File: src/rtl/hazard_scoreboard.sv
// hazard_scoreboard
//   Scoreboard-based hazard unit beside the decode stage. Every issued register
//   write is tracked through NB_STAGES post-decode stages (entry 0 = EX,
//   entry NB_STAGES-1 = register write). Decode is stalled on unresolved RAW
//   hazards. With FORWARDING=1, bypass selects are produced and only load-use
//   stalls. A taken branch discards the next FLUSH_DEPTH instructions entering
//   EX. A saturating counter records stall cycles.
//
// Ports
//   clk_i, rst_i                 clock, synchronous active-low reset
//   dec_valid_i                  decode holds a valid instruction
//   dec_raddr1_i/dec_raddr2_i    source registers
//   dec_rs1_used_i/dec_rs2_used_i  operand actually read
//   dec_reg_write_i/dec_reg_addr_i/dec_is_load_i  destination info
//   branch_i                     taken branch resolved in EX
//   perf_clear_i                 clear the stall counter
//   ex_discard_o                 discard instruction entering EX (from flush register)
//   dec_stall_request_o          hold decode (combinational)
//   fwd_sel1_o/fwd_sel2_o        0 = register file, k+1 = result of entry k
//   stall_count_o                stall cycles since reset/clear, saturating
module hazard_scoreboard #(
    parameter int NB_STAGES   = 3,
    parameter int FORWARDING  = 1,
    parameter int FLUSH_DEPTH = 2,
    parameter int CNT_WIDTH   = 16
) (
    input  logic                           clk_i,
    input  logic                           rst_i,
    input  logic                           dec_valid_i,
    input  logic [4:0]                     dec_raddr1_i,
    input  logic [4:0]                     dec_raddr2_i,
    input  logic                           dec_rs1_used_i,
    input  logic                           dec_rs2_used_i,
    input  logic                           dec_reg_write_i,
    input  logic [4:0]                     dec_reg_addr_i,
    input  logic                           dec_is_load_i,
    input  logic                           branch_i,
    input  logic                           perf_clear_i,
    output logic                           ex_discard_o,
    output logic                           dec_stall_request_o,
    output logic [$clog2(NB_STAGES+1)-1:0] fwd_sel1_o,
    output logic [$clog2(NB_STAGES+1)-1:0] fwd_sel2_o,
    output logic [CNT_WIDTH-1:0]           stall_count_o
);

    localparam int SEL_W = $clog2(NB_STAGES+1);
    localparam int FL_W  = $clog2(FLUSH_DEPTH+1);

    typedef struct packed {
        logic       valid;
        logic [4:0] addr;
        logic       is_load;
    } sb_entry_t;

    sb_entry_t [NB_STAGES-1:0] sb_q;
    sb_entry_t                 new_entry;
    logic [FL_W-1:0]           flush_q;
    logic [CNT_WIDTH-1:0]      cnt_q;

    logic             hit1, hit2;
    logic [SEL_W-1:0] idx1, idx2;
    logic             load_use;
    logic             raw_stall;
    logic             stall;

    // Scan oldest to youngest so the youngest (lowest k) match overwrites.
    always_comb begin
        hit1 = 1'b0;
        hit2 = 1'b0;
        idx1 = '0;
        idx2 = '0;
        for (int k = NB_STAGES-1; k >= 0; k--) begin
            if (dec_rs1_used_i && dec_raddr1_i != 5'd0 && sb_q[k].valid &&
                sb_q[k].addr == dec_raddr1_i) begin
                hit1 = 1'b1;
                idx1 = SEL_W'(k);
            end
            if (dec_rs2_used_i && dec_raddr2_i != 5'd0 && sb_q[k].valid &&
                sb_q[k].addr == dec_raddr2_i) begin
                hit2 = 1'b1;
                idx2 = SEL_W'(k);
            end
        end
    end

    // A load in EX has no result yet: the only case forwarding cannot cover.
    assign load_use  = sb_q[0].is_load &&
                       ((hit1 && idx1 == '0) || (hit2 && idx2 == '0));
    assign raw_stall = (FORWARDING != 0) ? load_use : (hit1 || hit2);
    assign stall     = dec_valid_i && !ex_discard_o && !branch_i && raw_stall;

    assign dec_stall_request_o = stall;
    assign fwd_sel1_o = (FORWARDING != 0 && hit1 && !stall) ? idx1 + SEL_W'(1) : '0;
    assign fwd_sel2_o = (FORWARDING != 0 && hit2 && !stall) ? idx2 + SEL_W'(1) : '0;

    assign ex_discard_o  = (flush_q != '0);
    assign stall_count_o = cnt_q;

    // Anything not actually advancing into EX enters as a bubble.
    always_comb begin
        new_entry = '0;
        if (dec_valid_i && dec_reg_write_i && dec_reg_addr_i != 5'd0 &&
            !stall && !ex_discard_o && !branch_i) begin
            new_entry.valid   = 1'b1;
            new_entry.addr    = dec_reg_addr_i;
            new_entry.is_load = dec_is_load_i;
        end
    end

    always_ff @(posedge clk_i) begin
        if (!rst_i) begin
            sb_q    <= '0;
            flush_q <= '0;
            cnt_q   <= '0;
        end else begin
            sb_q <= {sb_q[NB_STAGES-2:0], new_entry};

            // A branch during a flush restarts it rather than extending it.
            if (branch_i)
                flush_q <= FL_W'(FLUSH_DEPTH);
            else if (flush_q != '0)
                flush_q <= flush_q - FL_W'(1);

            if (perf_clear_i)
                cnt_q <= '0;
            else if (stall && !(&cnt_q))
                cnt_q <= cnt_q + CNT_WIDTH'(1);
        end
    end

endmodule

File: config.mk
export PLATFORM = asap7
export DESIGN_NAME = hazard_scoreboard
export DESIGN_NICKNAME = d
export VERILOG_FILES = /design/src/rtl/hazard_scoreboard.sv
export SDC_FILE = /design/constraint.sdc
export NUM_CORES = 1
export LEC_CHECK = 0
export BUFFER_PORTS_ARGS = -buffer_cell BUFx2_ASAP7_75t_R
export CORE_MARGIN = 1.5
export CORE_UTILIZATION = 60
export CORNER = TC
export CTS_CLUSTER_DIAMETER = 8
export CTS_CLUSTER_SIZE = 10
export DETAILED_ROUTE_END_ITERATION = 8
export PLACE_DENSITY = 0.86
export SETUP_SLACK_MARGIN = 15.0
export SYNTH_ARGS = -nofsm -noshare
export SYNTH_HDL_FRONTEND = slang
export SYNTH_SLANG_ARGS = --single-unit
File: constraint.sdc
# times in ps, capacitances in fF
create_clock -name clk_i -period 580 [get_ports clk_i]
set_input_delay 29 -clock clk_i [delete_from_list [all_inputs] [get_ports clk_i]]
set_output_delay 29 -clock clk_i [all_outputs]
set_load 1 [all_outputs]
## Word level (Yosys, flattened, before mapping)

Cells that the tools add are included.

- Flip-flop bits (word level): 37
- Output and inout port bits: 22
- Input bits: 24

- Add/subtract/negate cells: 4
- Muxes and demuxes: 17
- Reductions and logical operators: 44
- Bitwise logic cells: 1
- Equality and inequality tests: 6

Operator list:

| operator | number |
|---|---|
| $eq 5x5->1 | 6 |
| $logic_and 1x1->1 | 28 |
| $mux 2 | 10 |
| $add 16x1->16 const B | 1 |
| $reduce_and 16->1 | 1 |
| $reduce_bool 5->1 | 3 |
| $mux 7 | 1 |
| $mux 1 | 6 |
| $add 2x1->2 const B | 2 |
| $logic_not 1->1 | 4 |
| $logic_not 2->1 | 2 |
| $reduce_bool 2->1 | 2 |
| $reduce_or 2->1 | 2 |
| $reduce_and 2->1 | 1 |
| $sub 2x1->2 const B | 1 |
| $logic_or 1x1->1 | 1 |
| $not 1->1 | 1 |

## Logic depth before layout (Yosys ltp)

Gate-level depths: netlist of run 1.

- Depth after elaboration: 17
- Depth in mapped cells: 8

## Least setup slack after synthesis of run 1

No wires, ideal clock.

- Path type: register to register
- Start: register cnt_q[0] (netlist: stall_count_o[0])
- End: register cnt_q[0] (netlist: stall_count_o[0])
- Required time: 559.8 ps
- Stages on the path, launching flop included: 7
- Setup time: 20.2 ps
- Clock period less this slack: 315.5 ps
- Path buffers: 0
- Data arrival time: 295.3 ps
- Path slack: 264.5 ps
- Cell sequence: DFFHQNx1 OR5x1 OR3x1 NOR2x2 AO211x2 OR2x2 AND3x2

- Cells in the longest elaborated chain, start to end: 3
- Elaborated cells between the ends (all ways): 4
- Those cells by class: add/sub: 1; reduce/logical: 3

RTL lines:

| element | RTL line | RTL |
|---|---|---|
| start, declared | 58 | `logic [CNT_WIDTH-1:0] cnt_q;` |
| start signal, assigned | 127 | `cnt_q <= cnt_q + CNT_WIDTH'(1);` |
| branches (longest 3 deep; another with $add 16x1->16) | n/a |  |

Parallel ways; which one is timed is not known.
A chain may end at the register's enable or synchronous reset.

## Final worst setup path of run 1

- Start: register sb_q[2] in the netlist's numbering
- End: output fwd_sel1_o[1]

- Cells in the longest elaborated chain, start to end: 11
- Elaborated cells between the ends (all ways): 19
- Those cells by class: add/sub: 1; eq/ne: 2; mux: 5; reduce/logical: 11

RTL lines:

| element | RTL line | RTL |
|---|---|---|
| start, declared | 55 | `sb_entry_t [NB_STAGES-1:0] sb_q;` |
| start signal, assigned | 116 | `sb_q <= {sb_q[NB_STAGES-2:0], new_entry};` |
| $eq 5x5->1 (on tied branches) | 74, 79 |  |
| $logic_and 1x1->1 (on tied branches) | 73, 78 |  |
| $mux 2 (on tied branches) | 73, 78 |  |
| $logic_not 2->1 | 88 | `((hit1 && idx1 == '0) \|\| (hit2 && idx2 == '0));` |
| $logic_and 1x1->1 | 88 |  |
| $logic_or 1x1->1 | 88 |  |
| $logic_and 1x1->1 | 87 | `assign load_use = sb_q[0].is_load &&` |
| $logic_and 1x1->1 | 90 | `assign stall = dec_valid_i && !ex_discard_o && !branch_i && raw_stall;` |
| $logic_not 1->1 | 93 | `assign fwd_sel1_o = (FORWARDING != 0 && hit1 && !stall) ? idx1 + SEL_W'(1) : '0;` |
| $logic_and 1x1->1 | 93 |  |
| $mux 2 * | 93 |  |
| end, declared | 41 | `output logic [$clog2(NB_STAGES+1)-1:0] fwd_sel1_o,` |

Mark *: on every way between the ends. The rest lies on a longest branch, timed or not.

==> results.py, run 1 <==
metrics = {
    "die": {
        "design.die.area_sq_um": 102,
        "die_w_microns": 10.1,
        "die_y_microns": 10.1,
        "start_util_pct": 63.6,
        "rows": 25,
        "ios": 46,
        "core_area_sq_um": 47.7,
    },
    "critical_path": {
        "crit_path_start_kind": "flop",
        "endpoint": "fwd_sel1_o[1]",
        "cp_cell_sequence": "XNOR2x1, OR4x1, OR4x1, AO21x2, OA211x2, BUFx2",
        "crit_cells": 6,
        "r2r_end": "stall_count_o[14]",
        "critical_path_class": "flop to output port",
        "worst_path_max_delay_cell": "DFFHQNx1",
        "cp-end-kind": "output port",
        "reg2reg_slack_ps": 235,
        "reg2reg_from": "sb_q[2]",
        "cpMostUsedCell": "OR4x1",
        "cp_max_fo": 12,
        "path_delay_family": "compound AO/OA/AOI/OAI gates",
        "cp_num_buf_inv": 1,
        "r2r_cells": 6,
        "required_ps": 551,
        "max_stage_delay_ps": 73,
        "cp-startpoint": "sb_q[2]",
        "crit_arrival_ps": 383,
    },
    "cells_and_area": {
        "n_fill_cell": 239,
        "stdcell_count": 332,
        "diodes": 0,
        "syn_to_final_growth_pct": 19.5,
        "drive_gt1_share_pct": 47.5,
        "fin_util_pct": 76.0,
        "num-nets-final": 305,
    },
    "detailed_routing": {
        "wirelength_microns": 569,
        "drtAntennaViolNets": 0,
        "firstDrtPassIters": 3,
        "vias_per_cell": 6.23,
        "wl_per_cell_microns": 1.71,
        "vias": 2070,
        "drc_errors": 0,
        "drt-initial-drc-count": 45,
    },
    "placement": {
        "place_congestion": 0.541,
        "place_ws_ps": 234,
        "dp.cells": 315,
        "portBuffers": 45,
        "dp_hpwl_microns": 452,
    },
    "yosys": {
        "synth.cell_area_sq_um": 30.4,
        "ys.flop_type": "DFFHQNx1",
        "synth_common_cells": "DFFHQNx1, INVx1, AND2x2, OR4x1, XNOR2x2",
        "ys_ff_latch": 37,
        "synth_top_area_cell": "DFFHQNx1",
        "synth_nets": 248,
        "synth_area_leaders": "DFFHQNx1, XNOR2x2, AND2x2",
        "ys_async_sr_fraction_pct": 0,
        "ys_seq_area_share_pct": 35.5,
        "synthDistinctLibCells": 30,
        "yosys.area.top_type_share_pct": 35.5,
        "avgSynthCellArea_sq_um": 0.136,
        "synthCells": 224,
        "synth.most_common_cell": "DFFHQNx1",
        "ys_warn_count": 1,
    },
    "cts": {
        "htreeDepth": 2,
        "clk_latency_ps": 56,
        "clk_pin_slew_ps": 39,
        "cts_buffer_depth": 2,
        "cts_tree": "done",
        "cts-buffers-inserted": 5,
        "clockRootBuffer": "BUFx2",
        "cts_setup_buffers": 0,
        "clkSinkCount": 37,
    },
    "timing": {
        "max_freq_mhz": 2430,
        "fin_setup_tns_ps": 0,
        "slew_headroom_pct": 75.9,
        "finalHoldViolations": 0,
        "fin_skew_ps": 5.54,
        "worst_pin_slew_ps": 77.1,
        "fin_ws_ps": 168,
        "setup_viol": 0,
        "finalMaxSlewViolations": 0,
        "fin_crit_sh_pct": 71.0,
        "fin_crit_ps": 412,
        "timing.hold.ws_ps": 4.18,
        "rsz0062_at_grt": "no",
    },
    "global_routing": {
        "grtUsageTotal_pct": 7.15,
        "grt_pass1_vias": 2036,
        "overflow": 0,
        "grt_pass1_wl_microns": 925,
        "grt_max_degree": 18,
    },
    "flow_run": {
        "drv_cap": 0,
    },
    "pwr": {
        "ir_worst_vdd_uv": 1230,
        "leakage_nw": 31.6,
        "power_density_mw_per_mm2": 4050,
    },
    "run_status": {
        "status": "finished clean",
    },
    "hold_path": {
        "holdCritPathClass": "primary input to flop",
        "holdPathStages": 3,
    },
}
==> logic make-up after synthesis <==
kind of cell              after synthesis  synth area share [%]
and+or+nand+nor                        89                  28.7
buffers and inverters                  39                  6.53
DFF                                    37                  35.5
xor gates and xnor gates               32                  17.3
AOI/OAI and AO/OA                      27                  12.0
==> cells in the final DEF, fill, tap and decap left out, types with 2 or more instances in the layout <==
master / n
AND2x2: 23
AND3x1: 4
AND3x2: 3
AND4x1: 5
AOI211x1: 4
AOI21x1: 3
BUFx2: 59
DFFHQNx1: 37
INVx1: 34
NAND2x1: 7
NOR2x1: 9
NOR3x1: 2
OA211x2: 5
OA21x2: 4
OA31x2: 2
OAI21x1: 7
OR2x2: 5
OR3x1: 8
OR4x1: 15
OR5x1: 5
XNOR2x1: 8
XNOR2x2: 15
XOR2x2: 9
==> metrics by stage <==
step / power, mW / area [sq um]
6_report: 0.147 / 36.3
5_1_grt: 0.151 / 36.3
4_1_cts: 0.147 / 36.2
3_5_place_dp: 0.0933 / 34.7
3_3_place_gp: 0.0932 / 34.7
2_1_floorplan: 0.0881 / 30.4
==> worst register-to-register path: cells and delay by family, from the launching register on <==
| family | cells | stage delay, ps |
|---|---|---|
| and+or+nand+nor | 3 | 151 |
| AOI/OAI and AO/OA | 2 | 92 |
| DFF | 1 | 73 |
| xor gates and xnor gates | 1 | 28 |
==> cell type report <==
class | instances | area (sq um) | share of cell area (%)
Multi-Input combinational cell | 148 | 17.6 | 48.5
Sequential cell | 37 | 10.8 | 29.7
Timing Repair Buffer | 54 | 3.94 | 10.8
Inverter | 35 | 1.55 | 4.26
Tap cell | 50 | 1.46 | 4.02
Clock buffer | 6 | 0.802 | 2.21
Clock inverter | 2 | 0.175 | 0.482
==> state kept, by name (all words and copies together), names as in the netlist <==
signal	cells
stall_count_o	16
flush_q	2
sb_q	19
==> per-layer routing <==
metal  wire [microns]  GRT usage (%)
M7                  0              0
M6                  0              0
M5                 31           2.96
M4                 64           3.10
M3                253           12.7
M2                220           16.3
==> where the power goes <==
part	switching, mW	internal [mW]	total [mW]	leakage [nW]
Sequential	0.000665	0.0754	0.0761	8.11
Combinational	0.00637	0.00846	0.0149	22.2
Clock	0.0285	0.0277	0.0562	1.26
Total	0.0356	0.112	0.147	31.6
==> timing repair <==
item	CTS	global route
hold buffers	8	1
resized for setup	0	0
endpoints found under the hold margin	9	1
==> worst min-delay path by stage <==
stage,to,slack [ps],startpoint
after floorplan,sb_q[0],36,dec_is_load_i
after global placement,sb_q[0],53,dec_is_load_i
after detailed placement,sb_q[0],53,dec_is_load_i
after CTS,sb_q[0],2,dec_is_load_i
after global routing,sb_q[2],0.2,dec_reg_addr_i[1]
final,sb_q[2],4,dec_reg_addr_i[1]
(Power assumes the default switching activity.)
==> inputs of run 2 (changes only) <==
--- a/config.mk
+++ b/config.mk
@@ -7,12 +7,12 @@
 export LEC_CHECK = 0
 export BUFFER_PORTS_ARGS = -buffer_cell BUFx2_ASAP7_75t_R
 export CORE_MARGIN = 1.5
-export CORE_UTILIZATION = 60
+export CORE_UTILIZATION = 50
 export CORNER = TC
 export CTS_CLUSTER_DIAMETER = 8
 export CTS_CLUSTER_SIZE = 10
 export DETAILED_ROUTE_END_ITERATION = 8
-export PLACE_DENSITY = 0.86
+export PLACE_DENSITY = 0.77
 export SETUP_SLACK_MARGIN = 15.0
 export SYNTH_ARGS = -nofsm -noshare
 export SYNTH_HDL_FRONTEND = slang
==> constraint.sdc (replaced) <==
# times in ps, capacitances in fF
create_clock -name clk_i -period 330 [get_ports clk_i]
set_input_delay 16.5 -clock clk_i [delete_from_list [all_inputs] [get_ports clk_i]]
set_output_delay 16.5 -clock clk_i [all_outputs]
set_load 1 [all_outputs]
==> results.py, run 2 (synthesized netlist as in run 1, its figures left out) <==
metrics = {
    "global_routing": {
        "use_m4_pct": 2.37,
        "overflow": 0,
        "grt_max_degree": 18,
        "grt_use_m2_pct": 15.2,
        "grtUsagem3_pct": 12.4,
        "grt_busiest_layer": "M2",
        "grtUsageTotal_pct": 6.55,
        "grt_pass1_wl_microns": 978,
        "grt_pass1_vias": 2121,
    },
    "cts": {
        "clk_latency_ps": 52,
        "cts_tree": "done",
        "cts-buffers-inserted": 5,
        "clockRootBuffer": "BUFx2",
        "clkSinkCount": 37,
        "cts_buffer_depth": 2,
        "htreeDepth": 2,
        "clk_pin_slew_ps": 35,
    },
    "critical_path": {
        "crit_path_start_kind": "flop",
        "reg2reg_slack_ps": 5,
        "critical_path_class": "flop to output port",
        "max_stage_delay_ps": 73,
        "cp_num_buf_inv": 2,
        "cpMostUsedCell": "BUFx3",
        "cp_max_fo": 4,
        "cp_cell_sequence": "XNOR2x1, OR4x1, OR4x2, AO21x2, BUFx3, AND3x1, BUFx3",
        "r2r_end": "stall_count_o[14]",
        "path_delay_family": "simple AND/OR/NAND/NOR gates",
        "endpoint": "fwd_sel2_o[1]",
        "cp-startpoint": "sb_q[1]",
        "r2r_cells": 7,
        "crit_cells": 7,
        "crit_arrival_ps": 327,
        "worst_path_max_delay_cell": "DFFHQNx1",
        "cp-end-kind": "output port",
        "reg2reg_from": "sb_q[1]",
        "required_ps": 314,
    },
    "timing": {
        "finalHoldViolations": 0,
        "fin_ws_ps": -13.7,
        "finalMaxSlewViolations": 0,
        "timing.hold.ws_ps": 6.15,
        "max_freq_mhz": 2910,
        "fin_skew_ps": 3.96,
        "fin_crit_ps": 344,
        "fin_crit_sh_pct": 104,
        "rsz0062_at_grt": "yes",
        "fin_setup_tns_ps": -29.4,
        "worst_pin_slew_ps": 81.6,
        "slew_headroom_pct": 74.5,
        "setup_viol": 4,
    },
    "cells_and_area": {
        "n_fill_cell": 306,
        "diodes": 0,
        "design_area_sq_um": 38.4,
        "most-common-layout-cells": "BUFx2, DFFHQNx1, INVx1",
        "num-nets-final": 329,
        "largest_reg_flops": 19,
        "drive_gt1_share_pct": 51.6,
        "largest_register": "sb_q",
        "stdcell_count": 362,
        "syn_to_final_growth_pct": 26.7,
        "fin_util_pct": 65.4,
        "layout_commonest_cell": "BUFx2",
    },
    "run_status": {
        "violations": "setup timing",
        "status": "finished, violations left",
    },
    "placement": {
        "dp_hpwl_microns": 455,
        "dp.cells": 332,
        "place_congestion": 0.532,
        "place_ws_ps": 13.6,
        "portBuffers": 45,
        "dpl_cell_area_sq_um": 35.9,
    },
    "detailed_routing": {
        "drtAntennaViolNets": 0,
        "drt-initial-drc-count": 49,
        "wirelength_microns": 589,
        "vias": 2199,
        "wl_per_cell_microns": 1.63,
        "firstDrtPassIters": 2,
        "vias_per_cell": 6.07,
        "m2Wirelength_microns": 248,
        "m4_length_microns": 46,
        "drc_errors": 0,
        "wl_m3_microns": 268,
    },
    "die": {
        "start_util_pct": 51.6,
        "rows": 28,
        "design.die.area_sq_um": 116,
        "ios": 46,
        "die_y_microns": 10.8,
        "die_w_microns": 10.8,
        "core_area_sq_um": 58.8,
    },
    "flow_run": {
        "drv_cap": 0,
    },
    "pwr": {
        "leakage_nw": 35.8,
        "power_density_mw_per_mm2": 6500,
        "total_power_uw": 250,
        "ir_worst_vdd_uv": 1830,
    },
    "hold_path": {
        "holdCritPathClass": "primary input to flop",
    },
}
[run 2: cell types whose count changed in the layout (fill, tap and decap cells not counted), sizes merged]
cell	change
BUF	+26
INV	-2
[run 2: worst min path at each step]
| stage | startpoint | to | slack (ps) | cells after the start |
|---|---|---|---|---|
| after floorplan | dec_is_load_i | sb_q[0] | 24 | 1 |
| after global placement | dec_is_load_i | sb_q[0] | 40 | 2 |
| after detailed placement | dec_is_load_i | sb_q[0] | 41 | 2 |
| after CTS | dec_reg_write_i | sb_q[6] | 2 | 3 |
| after global routing | dec_reg_write_i | sb_q[6] | 2 | 3 |
| final | dec_reg_write_i | sb_q[6] | 6 | 3 |
[run 2: area by class of cell]
class,instances,area [sq um],share of cell area [%]
Multi-Input combinational cell,148,17.6,45.7
Sequential cell,37,10.8,28.1
Inverter,35,1.55,4.02
Timing Repair Buffer,78,6.05,15.7
Tap cell,56,1.63,4.25
Clock buffer,8,0.846,2.20
[run 2: what timing repair did]
action	4_1_cts	5_1_grt
endpoints found under the hold margin	9	0
hold buffers	17	0
setup buffers	4	1
resized for setup	5	0
setup endpoints to repair	7	17
pin swaps	7	6
[run 2: worst reg2reg max path: stages, from the launching register on]
cell and delay [ps]:
DFFHQNx1 73, XNOR2x1 29, OR4x1 38, OR4x2 46, AO21x2 32, BUFx3 25, OR5x1 46, OA211x2 36
[run 2: report_power, final]
group	internal [mW]	leakage [nW]	switching, mW
Sequential	0.133	8.11	0.00114
Clock	0.0437	1.02	0.0445
Combinational	0.0161	26.6	0.0116
Total	0.192	35.8	0.0573
[run 2: layer usage]
layer	part of all wire (%)	vias to the layer above
M1	-	895
M2	42	1175
M3	46	106
M4	7.8	23
M5	4.4	0
M6	0	0
M7	0	-
==> inputs of run 3 (changes only) <==
--- a/config.mk
+++ b/config.mk
@@ -12,7 +12,7 @@
 export CTS_CLUSTER_DIAMETER = 8
 export CTS_CLUSTER_SIZE = 10
 export DETAILED_ROUTE_END_ITERATION = 8
-export PLACE_DENSITY = 0.77
+export PLACE_DENSITY_LB_ADDON = 0.25
 export SETUP_SLACK_MARGIN = 15.0
 export SYNTH_ARGS = -nofsm -noshare
 export SYNTH_HDL_FRONTEND = slang
==> results.py, run 3 (synthesized netlist as in run 1, its figures left out) <==
metrics = {
    "run_status": {
        "status": "finished, violations left",
        "violations": "setup timing",
    },
    "critical_path": {
        "worst_path_max_delay_cell": "DFFHQNx1",
        "r2r_cells": 9,
        "cp_num_buf_inv": 1,
        "max_stage_delay_ps": 73,
        "critical_path_class": "flop to output port",
        "reg2reg_slack_ps": -2,
        "reg2reg_from": "sb_q[2]",
        "crit_arrival_ps": 334,
        "r2r_end": "stall_count_o[2]",
        "cp_max_fo": 4,
        "path_delay_family": "simple AND/OR/NAND/NOR gates",
        "cp_cell_sequence": "XNOR2x1, OR4x1, OR4x2, AO21x2, OA211x2, BUFx3",
        "crit_path_start_kind": "flop",
        "required_ps": 314,
        "cp-end-kind": "output port",
    },
    "global_routing": {
        "grtUsageTotal_pct": 6.67,
        "grt_max_degree": 18,
        "grt_pass1_wl_microns": 974,
        "overflow": 0,
        "grt_pass1_vias": 2142,
    },
    "pwr": {
        "leakage_nw": 37.8,
        "ir_worst_vdd_uv": 1830,
        "total_power_uw": 240,
        "power_density_mw_per_mm2": 6130,
    },
    "cells_and_area": {
        "num-nets-final": 334,
        "layout_commonest_cell": "BUFx2",
        "syn_to_final_growth_pct": 28.9,
        "stdcell_count": 367,
        "drive_gt1_share_pct": 52.7,
        "most-common-layout-cells": "BUFx2, DFFHQNx1, INVx1",
        "largest_register": "sb_q",
        "design_area_sq_um": 39.1,
        "largest_reg_flops": 19,
        "diodes": 0,
    },
    "timing": {
        "max_freq_mhz": 2850,
        "fin_ws_ps": -20.6,
        "finalHoldViolations": 0,
        "slew_headroom_pct": 74.6,
        "timing.hold.ws_ps": 7.03,
        "setup_viol": 5,
        "finalMaxSlewViolations": 0,
        "fin_crit_ps": 351,
        "rsz0062_at_grt": "yes",
        "fin_crit_sh_pct": 106,
        "fin_skew_ps": 4.91,
        "worst_pin_slew_ps": 81.3,
    },
    "placement": {
        "dpl_cell_area_sq_um": 35.9,
        "place_ws_ps": 14.4,
        "portBuffers": 45,
        "dp_hpwl_microns": 462,
        "place_congestion": 0.528,
        "dp.cells": 333,
    },
    "cts": {
        "clkSinkCount": 37,
        "cts_buffer_depth": 2,
        "cts-buffers-inserted": 5,
        "cts_tree": "done",
        "clk_pin_slew_ps": 38,
        "clk_latency_ps": 55,
        "htreeDepth": 2,
        "clockRootBuffer": "BUFx2",
    },
    "detailed_routing": {
        "drt-initial-drc-count": 41,
        "wirelength_microns": 611,
        "firstDrtPassIters": 4,
        "vias_per_cell": 6.08,
        "drc_errors": 0,
        "wl_per_cell_microns": 1.66,
        "vias": 2232,
        "drtAntennaViolNets": 0,
    },
    "flow_run": {
        "drv_cap": 0,
    },
    "hold_path": {
        "holdCritPathClass": "primary input to flop",
        "holdPathStages": 3,
        "hold_start": "dec_valid_i",
        "min_to": "sb_q[6]",
    },
    "die": {
        "die_w_microns": 10.8,
        "rows": 28,
        "ios": 46,
        "design.die.area_sq_um": 116,
        "start_util_pct": 51.6,
        "core_area_sq_um": 58.8,
        "die_y_microns": 10.8,
    },
}
-- run 3: layout make-up --
class / count / area [sq um]
fill: 299 / 19.7
multi-input combinational: 148 / 17.7
sequential: 37 / 10.8
timing repair buffer: 83 / 6.78
tap: 56 / 1.63
inverter: 35 / 1.55
clock buffer: 6 / 0.569
clock inverter: 2 / 0.146
-- run 3: through the flow --
stage | util [%] | TNS, ps
6_report | 66.5 | -52.2
5_1_grt | 66.5 | -149
4_1_cts | 66.2 | -67.3
3_5_place_dp | 61.1 | 0
3_3_place_gp | 61.1 | 0
2_1_floorplan | - | 0
-- run 3: where the power goes --
group          switching (mW)  leakage (nW)  internal [mW]
clock                  0.0473         0.801         0.0306
combinational          0.0117          28.9         0.0164
sequential            0.00110          8.11          0.133
-- run 3: worst max path at each step --
stage	startpoint	depth (start not counted)	slack, ps	endpoint
after floorplan	stall_count_o[0]	6	19	stall_count_o[0]
after global placement	sb_q[2]	7	14	stall_count_o[2]
after detailed placement	sb_q[2]	7	14	stall_count_o[0]
after CTS	sb_q[2]	7	-22	fwd_sel1_o[1]
after global routing	sb_q[2]	7	-30	fwd_sel1_o[1]
final	sb_q[1]	6	-21	fwd_sel1_o[1]
-- run 3: worst register-to-register path, stage delays in order (launching register included) --
cell      delay (ps)
DFFHQNx1          63
BUFx3             25
XNOR2x1           19
OR4x1             34
OR4x1             43
BUFx3             25
BUFx6f            20
AO211x2           39
OA21x2            35
AOI211x1          14
-- run 3: what timing repair did --
action,4_1_cts,5_1_grt
pin swaps,15,11
hold buffers,17,0
setup endpoints to repair,23,27
endpoints found under the hold margin,10,0
resized for setup,9,4
setup buffers,9,0
-- run 3: routing by layer --
layer  global-route usage, %  wire length [microns]  part of all wire [%]
M2                      14.5                    241                    39
M3                      12.8                    286                    47
M4                      2.73                     56                   9.2
M5                      2.53                     27                   4.4
M6                         0                      0                     0
M7                         0                      0                     0
